## config.mk

```make
export PLATFORM = asap7
export DESIGN_NAME = booth_seq_divider
export DESIGN_NICKNAME = d
export VERILOG_FILES = /design/src/rtl/booth_div_pkg.sv /design/src/rtl/div_restore_step.sv /design/src/rtl/booth_seq_divider.sv
export SDC_FILE = /design/constraint.sdc
export NUM_CORES = 1
export LEC_CHECK = 0
export BUFFER_PORTS_ARGS = -buffer_cell BUFx4_ASAP7_75t_R
export CELL_PAD_IN_SITES_DETAIL_PLACEMENT = 1
export CELL_PAD_IN_SITES_GLOBAL_PLACEMENT = 2
export CORE_AREA = 0.8 0.8 20.2 20.4
export CORNER = WC
export DETAILED_ROUTE_END_ITERATION = 10
export DIE_AREA = 0 0 21 21.2
export GPL_TIMING_DRIVEN = 0
export MAX_ROUTING_LAYER = M5
export PLACE_DENSITY_LB_ADDON = 0.1
export SLEW_MARGIN = 20
export SYNTH_ARGS = -nofsm -noshare
export SYNTH_HDL_FRONTEND = slang
export SYNTH_SLANG_ARGS = --single-unit
```

## constraint.sdc

```tcl
# times in ps, capacitances in fF
create_clock -name clk -period 580 [get_ports clk]
set_input_delay 116 -clock clk [delete_from_list [all_inputs] [get_ports clk]]
set_output_delay 116 -clock clk [all_outputs]
set_load 2 [all_outputs]
```

## src/rtl/booth_div_pkg.sv

```systemverilog
// Shared types and constants for the sequential restoring divider.
// Combinational definitions only; no latency or backpressure of its own.
package booth_div_pkg;

    typedef enum logic [2:0] {
        IDLE = 3'd0,
        PREP = 3'd1,
        CALC = 3'd2,
        FIX  = 3'd3,
        DONE = 3'd4
    } div_state_e;

    localparam int DIV_WIDTH     = 16;
    localparam int DIV_LAT_FULL  = DIV_WIDTH + 2;
    localparam int DIV_LAT_SHORT = 2;

endpackage

```

## src/rtl/div_restore_step.sv

```systemverilog
// One restoring-division step: shift in a dividend bit, trial-subtract the divisor.
// Purely combinational (zero latency); no handshake.
module div_restore_step #(
    parameter int WIDTH = 16
) (
    input  logic [WIDTH-1:0] rem_i,
    input  logic             dvd_bit_i,
    input  logic [WIDTH-1:0] dvs_i,
    output logic [WIDTH-1:0] rem_o,
    output logic             q_bit_o
);

    logic [WIDTH:0] shifted;
    logic [WIDTH:0] trial;

    // The partial remainder stays below the divisor, so WIDTH+1 bits never overflow.
    assign shifted = {rem_i, dvd_bit_i};
    assign trial   = shifted - {1'b0, dvs_i};
    assign q_bit_o = ~trial[WIDTH];
    assign rem_o   = q_bit_o ? trial[WIDTH-1:0] : shifted[WIDTH-1:0];

endmodule

```

## src/rtl/booth_seq_divider.sv

```systemverilog
// Radix-2 restoring divider, signed/unsigned; optional BOOTH_DIV_EARLY_OUT_EN skips iteration when |dividend| < |divisor|.
// Latency WIDTH+2 (2 for zero divisor or early-out); result held while out_ready low, in_ready only when idle.
module booth_seq_divider
    import booth_div_pkg::*;
#(
    parameter  int WIDTH = DIV_WIDTH,
    localparam int CNT_W = $clog2(WIDTH) + 1
) (
    input  logic             clk,
    input  logic             rst_n,
    input  logic             in_valid,
    output logic             in_ready,
    input  logic [WIDTH-1:0] dividend,
    input  logic [WIDTH-1:0] divisor,
    input  logic             signed_op,
    output logic             out_valid,
    input  logic             out_ready,
    output logic [WIDTH-1:0] quotient,
    output logic [WIDTH-1:0] remainder,
    output logic             div_by_zero
);

    div_state_e       state_q, state_d;
    logic [WIDTH-1:0] dvd_q, dvd_d;
    logic [WIDTH-1:0] dvs_q, dvs_d;
    logic [WIDTH-1:0] orig_q, orig_d;
    logic [WIDTH-1:0] rem_q, rem_d;
    logic [CNT_W-1:0] cnt_q, cnt_d;
    logic             sgn_q, sgn_d;
    logic             quo_neg_q, quo_neg_d;
    logic             rem_neg_q, rem_neg_d;
    logic             dz_q, dz_d;
    logic [WIDTH-1:0] quo_out_q, quo_out_d;
    logic [WIDTH-1:0] rem_out_q, rem_out_d;
    logic             dbz_q, dbz_d;

    logic [WIDTH-1:0] mag_dvd, mag_dvs;
    logic [WIDTH-1:0] step_rem;
    logic             step_qbit;

    assign mag_dvd = (sgn_q && dvd_q[WIDTH-1]) ? -dvd_q : dvd_q;
    assign mag_dvs = (sgn_q && dvs_q[WIDTH-1]) ? -dvs_q : dvs_q;

    div_restore_step #(.WIDTH(WIDTH)) u_step (
        .rem_i     (rem_q),
        .dvd_bit_i (dvd_q[WIDTH-1]),
        .dvs_i     (dvs_q),
        .rem_o     (step_rem),
        .q_bit_o   (step_qbit)
    );

    always_comb begin
        state_d   = state_q;
        dvd_d     = dvd_q;
        dvs_d     = dvs_q;
        orig_d    = orig_q;
        rem_d     = rem_q;
        cnt_d     = cnt_q;
        sgn_d     = sgn_q;
        quo_neg_d = quo_neg_q;
        rem_neg_d = rem_neg_q;
        dz_d      = dz_q;
        quo_out_d = quo_out_q;
        rem_out_d = rem_out_q;
        dbz_d     = dbz_q;
        case (state_q)
            IDLE: begin
                if (in_valid) begin
                    dvd_d   = dividend;
                    orig_d  = dividend;
                    dvs_d   = divisor;
                    sgn_d   = signed_op;
                    state_d = PREP;
                end
            end
            PREP: begin
                dvd_d     = mag_dvd;
                dvs_d     = mag_dvs;
                quo_neg_d = sgn_q & (dvd_q[WIDTH-1] ^ dvs_q[WIDTH-1]);
                rem_neg_d = sgn_q & dvd_q[WIDTH-1];
                if (dvs_q == '0) begin
                    dz_d    = 1'b1;
                    state_d = FIX;
                end else begin
                    dz_d    = 1'b0;
                    rem_d   = '0;
                    cnt_d   = CNT_W'(WIDTH);
                    state_d = CALC;
`ifdef BOOTH_DIV_EARLY_OUT_EN
                    // Quotient 0, remainder |dividend|: FIX re-applies the dividend sign.
                    if (mag_dvd < mag_dvs) begin
                        rem_d   = mag_dvd;
                        dvd_d   = '0;
                        state_d = FIX;
                    end
`endif
                end
            end
            CALC: begin
                rem_d = step_rem;
                dvd_d = {dvd_q[WIDTH-2:0], step_qbit};
                cnt_d = cnt_q - 1'b1;
                if (cnt_q == CNT_W'(1)) begin
                    state_d = FIX;
                end
            end
            FIX: begin
                if (dz_q) begin
                    quo_out_d = '1;
                    rem_out_d = orig_q;
                    dbz_d     = 1'b1;
                end else begin
                    quo_out_d = quo_neg_q ? -dvd_q : dvd_q;
                    rem_out_d = rem_neg_q ? -rem_q : rem_q;
                    dbz_d     = 1'b0;
                end
                state_d = DONE;
            end
            DONE: begin
                if (out_ready) begin
                    state_d = IDLE;
                end
            end
            default: state_d = IDLE;
        endcase
    end

    always_ff @(posedge clk or negedge rst_n) begin
        if (!rst_n) begin
            state_q   <= IDLE;
            dvd_q     <= '0;
            dvs_q     <= '0;
            orig_q    <= '0;
            rem_q     <= '0;
            cnt_q     <= '0;
            sgn_q     <= 1'b0;
            quo_neg_q <= 1'b0;
            rem_neg_q <= 1'b0;
            dz_q      <= 1'b0;
            quo_out_q <= '0;
            rem_out_q <= '0;
            dbz_q     <= 1'b0;
        end else begin
            state_q   <= state_d;
            dvd_q     <= dvd_d;
            dvs_q     <= dvs_d;
            orig_q    <= orig_d;
            rem_q     <= rem_d;
            cnt_q     <= cnt_d;
            sgn_q     <= sgn_d;
            quo_neg_q <= quo_neg_d;
            rem_neg_q <= rem_neg_d;
            dz_q      <= dz_d;
            quo_out_q <= quo_out_d;
            rem_out_q <= rem_out_d;
            dbz_q     <= dbz_d;
        end
    end

    assign in_ready    = (state_q == IDLE);
    assign out_valid   = (state_q == DONE);
    assign quotient    = quo_out_q;
    assign remainder   = rem_out_q;
    assign div_by_zero = dbz_q;

endmodule

```

---- Word level (Yosys, flattened, before mapping) ----
Index checks and enable logic that the tools add are counted.
operators by class
  add/subtract/negate cells ............... 5
  multipliers ............................. 0
  div/mod/pow operators ................... 0
  magnitude comparators ................... 0
  eq/ne operators ......................... 11
  shift-type cells ........................ 0
  muxes and demuxes ....................... 22
  bitwise gates (word level) .............. 4
  reductions and logical operators ........ 12
operators by type and width
  kind                                                  count
  2-to-1 mux 16 bit                                     10
  case mux 16 bit (2 select lines)                      2
  negation 16 bit                                       3
  case mux 16 bit (3 select lines)                      1
  subtractor 17 x 16 -> 17 bit                          1
  logical NOT 16 bit                                    1
  case mux 3 bit (5 select lines)                       1
  inequality test 2 bit (second input constant)         5
  case mux 5 bit (2 select lines)                       1
  2-to-1 mux 3 bit                                      3
  AND reduction 3 bit                                   3
  equality test 3 x 2 -> 1 bit (second input constant)  2
  equality test 5 x 1 -> 1 bit (second input constant)  1
  2-to-1 mux 5 bit                                      1
  subtractor 5 x 1 -> 5 bit (second input constant)     1
  AND reduction 2 bit                                   2
  nonzero test 2 bit                                    2
  equality test 3 x 1 -> 1 bit (second input constant)  1
  equality test 3 bit (second input constant)           1
  logical NOT 3 bit                                     1
  2-to-1 mux 1 bit                                      3
  nonzero test 3 bit                                    1
  bitwise AND 1 bit                                     2
  logical AND 1 bit                                     2
  other kinds (3)                                       3
storage, ports and cells
  register bits ........................... 109
  bits in latches ......................... 0
  RAM bits ................................ 0
  bits in read-only memories .............. 0
  output and inout port bits .............. 35
  memories ................................ 0

---- Longest topological paths before layout ----
Gate-level depths: netlist of the first run.
  depth after elaboration ................. 3
  gate-level depth with buffers ........... 12

---- Hierarchy ----
From an unflattened synthesis of the first run, not the netlist that was laid out.
unflattened totals
  cell total of the unflattened synthesis .. 844
  area, all modules ....................... 115.998 um2
by module, submodules not included
  module             instances  cells each  area each (um2)  sequential area each (um2)
  booth_seq_divider  1          662         95.105           41.320
  div_restore_step   1          182         20.893           0.000

---- Worst setup path before layout of the first run ----
OpenSTA, ideal clock, no wires.
  path kind ............................... register to register
  from .................................... register dvs_q[0]
  to ...................................... register rem_q[9]
  arrival ................................. 583.6 ps
  path slack .............................. -37.9 ps
  cell stages (with the launch flop) ...... 13
  path buffers ............................ 1
  period minus slack after synthesis ...... 617.9 ps
  cells stage by stage .................... DFFASRHQNx1 INVx1 AND2x2 FAx1 AO21x1 AO221x1 AO31x2 AND3x1 OA21x2 BUFx2 OA21x2 XNOR2x1 AO22x2
on the way
  word-level cells in the longest chain between the ends .. 3
  elaborated cells on any way between the ends .. 6
  classes of those cells .................. 1 x add/sub; 1 x eq/ne; 2 x mux; 2 x reduce/logical
RTL lines
  what                                                                            line                                             source
  start: declaration                                                              booth_seq_divider.sv:25                          logic [WIDTH-1:0] dvs_q, dvs_d;
  start signal: assignment                                                        booth_seq_divider.sv:146                         dvs_q <= dvs_d;
  subtractor 17 x 16 -> 17 bit / logical NOT 16 bit (equally long branches)       div_restore_step.sv:18, booth_seq_divider.sv:81
  2-to-1 mux 16 bit / inequality test 2 bit (equally long branches)               -
  case mux 16 bit (2 select lines) / AND reduction 2 bit (equally long branches)  -
  end signal: assignment                                                          booth_seq_divider.sv:148                         rem_q <= rem_d;
  end: declaration                                                                booth_seq_divider.sv:27                          logic [WIDTH-1:0] rem_q, rem_d;
Parallel ways exist; a longest one is shown, timed or not.
A chain may end at the register's enable or synchronous reset.

---- Final worst setup path of the first run ----
  from .................................... register dvd_q[15]
  to ...................................... register rem_q[8]
on the way
  word-level cells in the longest chain between the ends .. 3
RTL lines
  what                              line                      source
  start: declaration                booth_seq_divider.sv:24   logic [WIDTH-1:0] dvd_q, dvd_d;
  start signal: assignment          booth_seq_divider.sv:145  dvd_q <= dvd_d;
  subtractor 17 x 16 -> 17 bit      div_restore_step.sv:18    assign trial = shifted - {1'b0, dvs_i};
  2-to-1 mux 16 bit                 div_restore_step.sv:20    assign rem_o = q_bit_o ? trial[WIDTH-1:0] : shifted[WIDTH-1:0];
  case mux 16 bit (2 select lines)  booth_seq_divider.sv:66   case (state_q)
No other way between the ends.

==> results.py, run 1 <==
metrics = {
    "yosys": {
        "ys_ff_latch": 109,
        "synth_area_per_cell_um2": 0.138,
        "netlist_area_um2": 111,
        "synth_top_flop_cell": "DFFASRHQNx1",
        "yosysSeqAreaShare_pct": 37.3,
        "synth.distinct_cells": 47,
        "synthCells": 801,
        "ys_warn_count": 1,
        "async_flop_share_pct": 100,
    },
    "cells_and_area": {
        "final_cell_mix": "DFFASRHQNx1 (109), TIEHIx1 (109), AO21x1 (90)",
        "drive_above_1_share_pct": 38.1,
        "nets": 1072,
        "diodes": 0,
        "layout.cells.non_filler": 1183,
        "multiInputGateArea_um2": 61.4,
        "synthToLayoutAreaGrowth_pct": 21.9,
        "seqCellArea_um2": 41.3,
        "final_util_pct": 35.8,
        "fillCellCount": 2218,
        "fin_area_um2": 135,
    },
    "route": {
        "postRouteWirelength_um": 3180,
        "drt-vias-per-instance": 7.10,
        "dr_wl_m4_um": 131,
        "vias": 8399,
        "drcViolationCount": 0,
        "wl_m3_um": 1510,
        "ant_nets": 0,
        "firstDrtPassIters": 3,
        "drt-initial-drc-count": 145,
        "detail_route.wl_per_cell_um": 2.69,
        "m2_length_um": 1490,
    },
    "global_routing": {
        "grtUsagem3_pct": 16.8,
        "grt_pass1_wl_um": 4730,
        "grtUsagem4_pct": 1.57,
        "grt_max_degree": 54,
        "use_m2_pct": 23.1,
        "track_usage_pct": 11.4,
        "grt.overflow.total": 0,
        "busiest_layer": "M2",
        "grt_pass1_vias": 7756,
    },
    "timing": {
        "worst_slack_ps": -28.7,
        "fin_skew_ps": 8.67,
        "rsz0062_at_grt": "true",
        "tightest_slew_ps": 126,
        "whs_ps": 18.6,
        "setup_viol": 18,
        "fmax_ghz": 1.64,
        "relSlewSlack_pct": 60.7,
        "period_minus_slack_ps": 609,
        "finalCritPeriodShare_pct": 105,
        "slew_violations": 0,
        "finalHoldViolations": 0,
    },
    "place": {
        "dp_cells": 1126,
        "post-dp-hpwl_um": 2330,
        "gp_congestion": 0.592,
        "portBuffers": 71,
        "place_area_um2": 128,
        "pre_cts_slack_ps": -72.2,
    },
    "floorplan": {
        "row_count": 72,
        "start_util_pct": 29.4,
        "ios": 72,
        "die_height_um": 21.2,
        "dieWidth_um": 21,
        "dieArea_um2": 445,
        "coreArea_um2": 377,
    },
    "setup_path": {
        "critPathRequiredTime_ps": 661,
        "arrival_ps": 690,
        "endpoint_kind": "flop",
        "cp_max_fo": 5,
        "crit_type": "reg2reg",
        "start_kind": "flop",
        "reg2reg_depth": 12,
    },
    "clock_tree": {
        "htree_levels": 3,
        "worstSkewPairLatency_ps": 109,
        "clk_pin_slew_worst_paths_ps": 56,
        "cts_tree": "built",
        "clock_sinks": 109,
        "cts_root_buf": "BUFx4",
        "cts_buffers": 9,
        "clk_path_buf_depth": 2,
    },
    "status": {
        "violations": "setup timing",
        "status": "finished, violations left",
    },
    "hold_path": {
        "worst_hold_path_type": "in2async",
    },
    "power_and_ir_drop": {
        "cellPowerDensity_mw_per_mm2": 9570,
        "ir_drop_uv": 1900,
        "p_leak_nw": 1460,
    },
    "job": {
        "max-cap-violations": 0,
    },
}
## layer usage
layer	part of all wire, %	vias up
M1	-	3114
M4	4.1	58
M5	1.5	0
M3	48	289
M6	0	0
M7	0	-
M2	47	4938
## layout make-up
| type | instances | area share [%] |
|---|---|---|
| Tie cell | 109 | 3.53 |
| Clock inverter | 6 | 0.832 |
| Tap cell | 144 | 3.11 |
| Sequential cell | 109 | 30.6 |
| Inverter | 92 | 3.02 |
| Clock buffer | 10 | 0.832 |
| Multi-Input combinational cell | 537 | 45.5 |
| Buffer | 61 | 3.93 |
| Timing Repair Buffer | 115 | 8.66 |
## logic make-up (layout without fill, tap and decap cells)
family | after synthesis | count (layout) | share of synthesized area, %
compound gates | 280 | 280 | 28.7
simple gates | 187 | 187 | 15.7
buf+inv | 154 | 284 | 8.18
flops | 109 | 109 | 37.3
xor+xnor | 61 | 61 | 8.96
fa+ha+maj | 9 | 9 | 1.13
other cells | 1 | 109 | 0.0395
## sequential cells by signal, indices dropped and copies added, names as in the netlist
| signal | count |
|---|---|
| dvd_q | 16 |
| dvs_q | 16 |
| orig_q | 16 |
| quotient | 16 |
| rem_q | 16 |
| remainder | 16 |
| cnt_q | 5 |
| state_q | 3 |
| div_by_zero | 1 |
| dz_q | 1 |
| quo_neg_q | 1 |
| rem_neg_q | 1 |
| sgn_q | 1 |
## critical path: stages, from the launching register on
cell and delay (ps):
DFFASRHQNx1 103, BUFx6f 36, AND2x4 29, FAx1 43, AO21x1 40, AO221x1 51
AO31x2 44, AND3x4 43, OA21x2 51, BUFx6f 37, OA21x2 35, XNOR2x1 31
AO22x2 36
## stage by stage
step | TNS, ps | power [mW]
after floorplan | -141 | 0.980
after global placement | -1255 | 1.15
after detailed placement | -1224 | 1.15
after CTS | -250 | 1.28
after global routing | -634 | 1.35
final | -328 | 1.29
## report_power, final
part / switching, mW / internal (mW) / leakage [nW]
Sequential: 0.0601 / 0.282 / 257
Combinational: 0.419 / 0.423 / 1170
Clock: 0.0712 / 0.0349 / 32.4
## worst paths after layout
path	from	end	slack [ps]
max	dvd_q[15]	rem_q[8]	-29
min	rst_n	quotient[11]	19
max reg2reg	dvd_q[15]	rem_q[8]	-29
min reg2reg	remainder[15]	remainder[15]	82
max in group asynchronous	rst_n	remainder[0]	449
min in group clk	signed_op	sgn_q	40
## cell usage after synthesis, types with 2 or more instances
cell type	number	area [um2]
AND2x2	21	1.84
AND3x1	41	3.59
AND3x4	3	0.612
AND4x1	6	0.612
AND4x2	4	0.467
AND5x1	2	0.233
AO21x1	90	7.87
AO21x2	2	0.204
AO221x1	14	2.04
AO222x2	2	0.350
AO22x1	16	2.10
AO22x2	9	1.31
AO31x2	2	0.467
AO32x1	7	0.816
AOI21x1	12	1.40
AOI22x1	27	3.94
BUFx2	49	3.57
BUFx3	7	0.612
BUFx4f	2	0.233
BUFx6f	4	0.583
DFFASRHQNx1	109	41.3
INVx1	90	3.94
INVx2	2	0.117
MAJx2	8	1.05
NAND2x1	23	2.01
NOR2x1	41	3.59
NOR3x1	2	0.321
OA211x2	23	2.68
OA21x2	42	4.29
OAI21x1	28	3.27
OAI22x1	2	0.292
OR2x2	13	1.14
OR3x1	26	2.27
XNOR2x1	9	1.57
XNOR2x2	46	7.38
XOR2x2	6	0.962
## what timing repair did
action,in CTS,in global routing
setup endpoints to repair,28,24
hold endpoints to repair,17,0
hold buffers,1,0
pin swaps,17,9
resized for setup,16,12
setup buffers,25,15
cloned,1,0
Power figures use the tool's default switching activity.
==> run 2, diff against run 1 <==
- GPL_TIMING_DRIVEN: 0 -> default
- SKIP_CTS_REPAIR_TIMING: default -> 1
==> run 2 against run 1 <==
  * The run still ends with setup timing unresolved
  * Via count fell by 0.83%
  * Clock skew fell by 0.26 ps
  * Clock power fell by 9%
  * Critical path depth did not move
  * Global-route usage fell by 0.44 points
  * Combinational power fell by 3.7%
  * Largest power group unchanged
==> results.py, run 2 (same netlist as run 1, synthesis figures left out) <==
metrics = {
    "floorplan": {
        "coreArea_um2": 377,
        "row_count": 72,
        "start_util_pct": 29.4,
        "die_height_um": 21.2,
        "dieArea_um2": 445,
        "ios": 72,
        "dieWidth_um": 21,
    },
    "route": {
        "firstDrtPassIters": 6,
        "drcViolationCount": 0,
        "vias": 8329,
        "drt-initial-drc-count": 199,
        "drt-vias-per-instance": 7.01,
        "ant_nets": 0,
        "detail_route.wl_per_cell_um": 2.58,
        "postRouteWirelength_um": 3060,
    },
    "timing": {
        "finalCritPeriodShare_pct": 102,
        "slew_violations": 0,
        "setup_viol": 10,
        "relSlewSlack_pct": 25.6,
        "rsz0062_at_grt": "true",
        "period_minus_slack_ps": 593,
        "fmax_ghz": 1.69,
        "fin_skew_ps": 8.40,
        "worst_slack_ps": -12.9,
        "finalHoldViolations": 0,
        "setup_tns_ps": -60.9,
        "tightest_slew_ps": 238,
    },
    "power_and_ir_drop": {
        "cellPowerDensity_mw_per_mm2": 9440,
        "p_leak_nw": 1430,
        "power.total_mw": 1.26,
        "ir_drop_uv": 2580,
    },
    "hold_path": {
        "worst_hold_path_type": "in2async",
    },
    "cells_and_area": {
        "diodes": 0,
        "fin_area_um2": 134,
        "nets": 1079,
        "drive_above_1_share_pct": 37.7,
        "final_cell_mix": "DFFASRHQNx1 (109), TIEHIx1 (109), AO21x1 (90)",
        "synthToLayoutAreaGrowth_pct": 20.8,
    },
    "status": {
        "status": "finished, violations left",
        "violations": "setup timing",
    },
    "setup_path": {
        "max_stage_delay_ps": 109,
        "endpoint_kind": "flop",
        "reg2reg_slack_ps": -13,
        "critPathRequiredTime_ps": 667,
        "crit_buf_inv": 2,
        "slowest_stage": "DFFASRHQNx1",
        "reg2reg_depth": 12,
        "start_kind": "flop",
        "worstSetupPathDepth": 12,
        "cp_top_family": "compound AO/OA/AOI/OAI gates",
        "crit_top_cell": "OA21x2",
        "cp_max_fo": 7,
        "crit_type": "reg2reg",
        "arrival_ps": 680,
        "path_cells": "INVx2 -> AND2x4 -> FAx1 -> AO21x1 -> AO221x1 -> AO31x2 -> AND3x4 -> OA21x2 -> BUFx3 -> OA21x2 -> XNOR2x2 -> AO22x1",
    },
    "job": {
        "max-cap-violations": 0,
    },
    "clock_tree": {
        "worstSkewPairLatency_ps": 109,
        "clock_sinks": 109,
        "cts_root_buf": "BUFx4",
        "htree_levels": 3,
        "cts_buffers": 9,
        "clk_path_buf_depth": 2,
        "cts_tree": "built",
        "clk_pin_slew_worst_paths_ps": 52,
    },
    "global_routing": {
        "track_usage_pct": 11.0,
        "grt.overflow.total": 0,
        "grt_pass1_wl_um": 4580,
        "grt_pass1_vias": 7724,
        "grt_max_degree": 61,
    },
    "place": {
        "portBuffers": 71,
        "post-dp-hpwl_um": 2290,
        "place_area_um2": 130,
        "gp_congestion": 0.579,
    },
}
-- run 2: cell type report --
cell class	instances	area, um2
fill	2199	243
multi-input combinational	538	61.1
sequential	109	41.3
timing repair buffer	182	16.2
tie	109	4.77
tap	144	4.20
inverter	92	4.07
clock inverter	6	1.08
clock buffer	9	0.919
-- run 2: layer usage --
| layer | routed length [um] | track usage [%] | share of wire [%] |
|---|---|---|---|
| M7 | 0 | - | 0 |
| M5 | 57 | 2.01 | 1.9 |
| M6 | 0 | - | 0 |
| M3 | 1420 | 15.6 | 46 |
| M4 | 122 | 1.33 | 4.0 |
| M2 | 1470 | 22.5 | 48 |
-- run 2: metrics by stage --
stage	utilization (%)	setup slack, ps	std cells	hold slack, ps
global placement	34.4	-8.26	1161	83.3
floorplan	-	-14.2	909	80.2
CTS	35.0	-23.8	1178	22.7
finish	35.5	-12.9	1189	11.6
detailed placement	34.5	-17.6	1163	83.3
global route	35.5	-29.2	1189	9.25
-- run 2: power breakdown --
part / switching, mW / internal (mW) / total (mW)
sequential: 0.0720 / 0.282 / 0.354
clock: 0.0684 / 0.0284 / 0.0968
combinational: 0.394 / 0.417 / 0.812
total: 0.534 / 0.727 / 1.26
-- run 2: path summary, 6_finish.rpt --
check	start	to
max in group asynchronous	rst_n	quo_neg_q
worst min-delay path	rst_n	quotient[11]
worst min register to register	quotient[6]	quotient[6]
worst max register to register	dvs_q[0]	rem_q[2]
worst max-delay path	dvs_q[0]	rem_q[2]
min in group clk	dividend[9]	orig_q[9]
-- run 2: worst reg2reg max path: stages, from the launching register on --
cell	delay (ps)
DFFASRHQNx1	109
INVx2	21
AND2x4	31
FAx1	29
AO21x1	45
AO221x1	55
AO31x2	35
AND3x4	40
OA21x2	58
BUFx3	40
OA21x2	37
XNOR2x2	43
AO22x1	31
==> run 3, diff against run 2 <==
- ABC_AREA: default -> 1
- CORE_AREA: 0.8 0.8 20.2 20.4 -> 0.8 0.8 20.8 21
- DIE_AREA: 0 0 21 21.2 -> 0 0 21.6 21.8
==> run 3 against run 2 <==
  * The run now ends clean
  * Synthesized cell count rose by 13%
  * Critical endpoint unchanged
  * Via count rose by 2.6%
  * Largest cell class unchanged
  * Sequential cell count did not move
  * Synthesized area rose by 6.3%
  * Die area rose by 5.8%
==> results.py, run 3 <==
metrics = {
    "status": {
        "status": "completed",
    },
    "cells_and_area": {
        "synthToLayoutAreaGrowth_pct": 16.0,
        "drive_above_1_share_pct": 26.6,
        "nets": 1139,
        "final_common_cell": "INVx1",
        "final_cell_mix": "INVx1 (115), DFFASRHQNx1 (109), TIEHIx1 (109)",
        "diodes": 0,
        "layout.cells.non_filler": 1254,
    },
    "clock_tree": {
        "cts_root_buf": "BUFx4",
        "worstSkewPairLatency_ps": 108,
        "clk_pin_slew_worst_paths_ps": 55,
        "cts_buffers": 9,
        "cts_tree": "built",
        "clock_sinks": 109,
        "clk_path_buf_depth": 2,
        "htree_levels": 3,
    },
    "setup_path": {
        "startpoint": "dvd_q[15]",
        "max_stage_delay_ps": 102,
        "start_kind": "flop",
        "crit_top_cell": "OAI21x1",
        "endpoint_kind": "flop",
        "crit_type": "reg2reg",
        "path_cells": "INVx1 -> NOR2x1 -> FAx1 -> INVx1 -> AOI21x1 -> OAI21x1 -> OAI21x1 -> AND2x2 -> OAI21x1 -> NAND2x2 -> BUFx6f -> NOR2x1 -> OAI21x1",
        "reg2reg_slack_ps": 34,
        "crit_buf_inv": 3,
        "arrival_ps": 626,
        "slowest_stage": "DFFASRHQNx1",
        "reg2reg_from": "dvd_q[15]",
        "critPathRequiredTime_ps": 660,
        "cp_top_family": "compound AO/OA/AOI/OAI gates",
        "cp_max_fo": 8,
    },
    "power_and_ir_drop": {
        "clkPwrFrac_pct": 6.9,
        "power.share.sequential_pct": 24.3,
        "cellPowerDensity_mw_per_mm2": 10900,
        "p_leak_nw": 1320,
        "internal-power_mw": 0.779,
        "netSwitchingPower_mw": 0.707,
        "power.share.switching_pct": 47.5,
        "combPwrFrac_pct": 68.7,
        "ir_drop_uv": 2030,
    },
    "timing": {
        "period_minus_slack_ps": 546,
        "tightest_slew_ps": 223,
        "setup_viol": 0,
        "rsz0062_at_grt": "false",
        "finalCritPeriodShare_pct": 94.2,
        "relSlewSlack_pct": 30.5,
        "fin_skew_ps": 10.3,
        "fmax_ghz": 1.83,
        "worst_slack_ps": 33.6,
        "slew_violations": 0,
        "finalHoldViolations": 0,
    },
    "floorplan": {
        "dieArea_um2": 471,
        "ios": 72,
        "start_util_pct": 29.5,
        "coreArea_um2": 399,
        "dieWidth_um": 21.6,
        "die_height_um": 21.8,
        "row_count": 74,
    },
    "yosys": {
        "synthCells": 905,
        "synth_commonest_cells": "INVx1 (117), DFFASRHQNx1 (109), NAND2x1 (98)",
        "yosys.area.top_type": "DFFASRHQNx1",
        "synth.distinct_cells": 38,
        "async_flop_share_pct": 100,
        "yosysMostFrequentCell": "INVx1",
        "synth_area_per_cell_um2": 0.130,
        "ys_ff_latch": 109,
        "yosysSeqAreaShare_pct": 35.1,
        "ys_warn_count": 1,
        "synth_top_cells_by_area": "DFFASRHQNx1 (35%), OAI21x1 (7.9%), NAND2x1 (7.3%)",
        "synth.top_cell.area_share_pct": 35.1,
        "synth_top_flop_cell": "DFFASRHQNx1",
        "netlist_area_um2": 118,
    },
    "place": {
        "dp_cells": 1231,
        "gp_congestion": 0.580,
        "pre_cts_slack_ps": -11.1,
        "post-dp-hpwl_um": 2380,
        "portBuffers": 71,
    },
    "route": {
        "detail_route.wl_per_cell_um": 2.48,
        "wl_m3_um": 1450,
        "highest_layer": "M5",
        "m2_length_um": 1500,
        "vias": 8543,
        "firstDrtPassIters": 3,
        "dr_wl_m4_um": 117,
        "drcViolationCount": 0,
        "drt-vias-per-instance": 6.81,
        "postRouteWirelength_um": 3120,
        "ant_nets": 0,
        "drt-initial-drc-count": 106,
    },
    "global_routing": {
        "grt_pass1_vias": 8034,
        "grt.overflow.total": 0,
        "grt_pass1_wl_um": 4740,
        "track_usage_pct": 10.7,
        "grt_max_degree": 65,
    },
    "hold_path": {
        "worst_hold_path_type": "in2async",
    },
    "job": {
        "max-cap-violations": 0,
    },
}
[run 3: changes by cell type in the layout (fill, tap and decap cells not counted), moves of 19 or more]
cell / delta
INVx1: +26
OAI21x1: +52
AOI21x1: +28
XOR2x2: +33
XNOR2x2: -41
NAND2x1: +76
AOI22x1: -19
NOR2x1: +38
OA211x2: -19
BUFx2: -40
[run 3: worst paths after layout]
path / end / cells past startpoint
max: rem_q[2] / 13
max in group asynchronous: dvd_q[11] / 5
min reg2reg: remainder[2] / 1
min: dvs_q[3] / 2
min in group clk: dvs_q[6] / 3
max reg2reg: rem_q[2] / 13
[run 3: cells by family after synthesis]
| logic type | count (synthesis) | synth area share [%] |
|---|---|---|
| adder cells (fa/ha/maj) | 4 | 0.508 |
| AO/OA/AOI/OAI | 312 | 29.0 |
| XOR/XNOR | 44 | 6.00 |
| buffers and inverters | 176 | 8.84 |
| AND/OR/NAND/NOR | 259 | 20.5 |
| flip-flops | 109 | 35.1 |
| other | 1 | 0.0372 |
[run 3: worst register-to-register path, stage by stage (launching register included)]
cell and delay (ps):
DFFASRHQNx1 102, INVx1 28, NOR2x1 30, FAx1 38, INVx1 30, AOI21x1 31, OAI21x1 30, OAI21x1 42
AND2x2 47, OAI21x1 26, NAND2x2 33, BUFx6f 39, NOR2x1 25, OAI21x1 20
[run 3: metrics by stage]
stage                     TNS (ps)  area (um2)  hold slack [ps]  util, %  total power [mW]
final                            0         136             20.1     34.2              1.49
after global routing             0         136             7.51     34.2              1.57
after CTS                     -155         135            -10.4     33.9              1.49
after detailed placement     -64.8         133             83.3     33.3              1.38
after global placement       -10.5         133             85.0     33.3              1.39
after floorplan                  0         122             79.6        -              1.22
[run 3: layout make-up]
| type | instances | area (um2) |
|---|---|---|
| timing repair buffer | 127 | 12.3 |
| clock inverter | 6 | 1.02 |
| inverter | 126 | 5.69 |
| tap | 148 | 4.32 |
| sequential | 109 | 41.3 |
| fill | 2350 | 263 |
| multi-input combinational | 619 | 65.9 |
| tie | 109 | 4.77 |
| clock buffer | 10 | 1.12 |
[run 3: per-layer routing]
| metal | global-route usage (%) | up-vias |
|---|---|---|
| M6 | - | 0 |
| M2 | 21.7 | 5000 |
| M3 | 15.5 | 245 |
| M1 | - | 3249 |
| M7 | - | - |
| M5 | 1.73 | 0 |
| M4 | 1.44 | 49 |
[run 3: power groups by stage]
stage	Combinational, mW	Clock, mW	Sequential, mW
detailed placement	1.01	0	0.370
global placement	1.02	0	0.369
floorplan	0.869	0	0.354
CTS	1.02	0.107	0.364
global route	1.09	0.112	0.370
finish	1.02	0.103	0.362
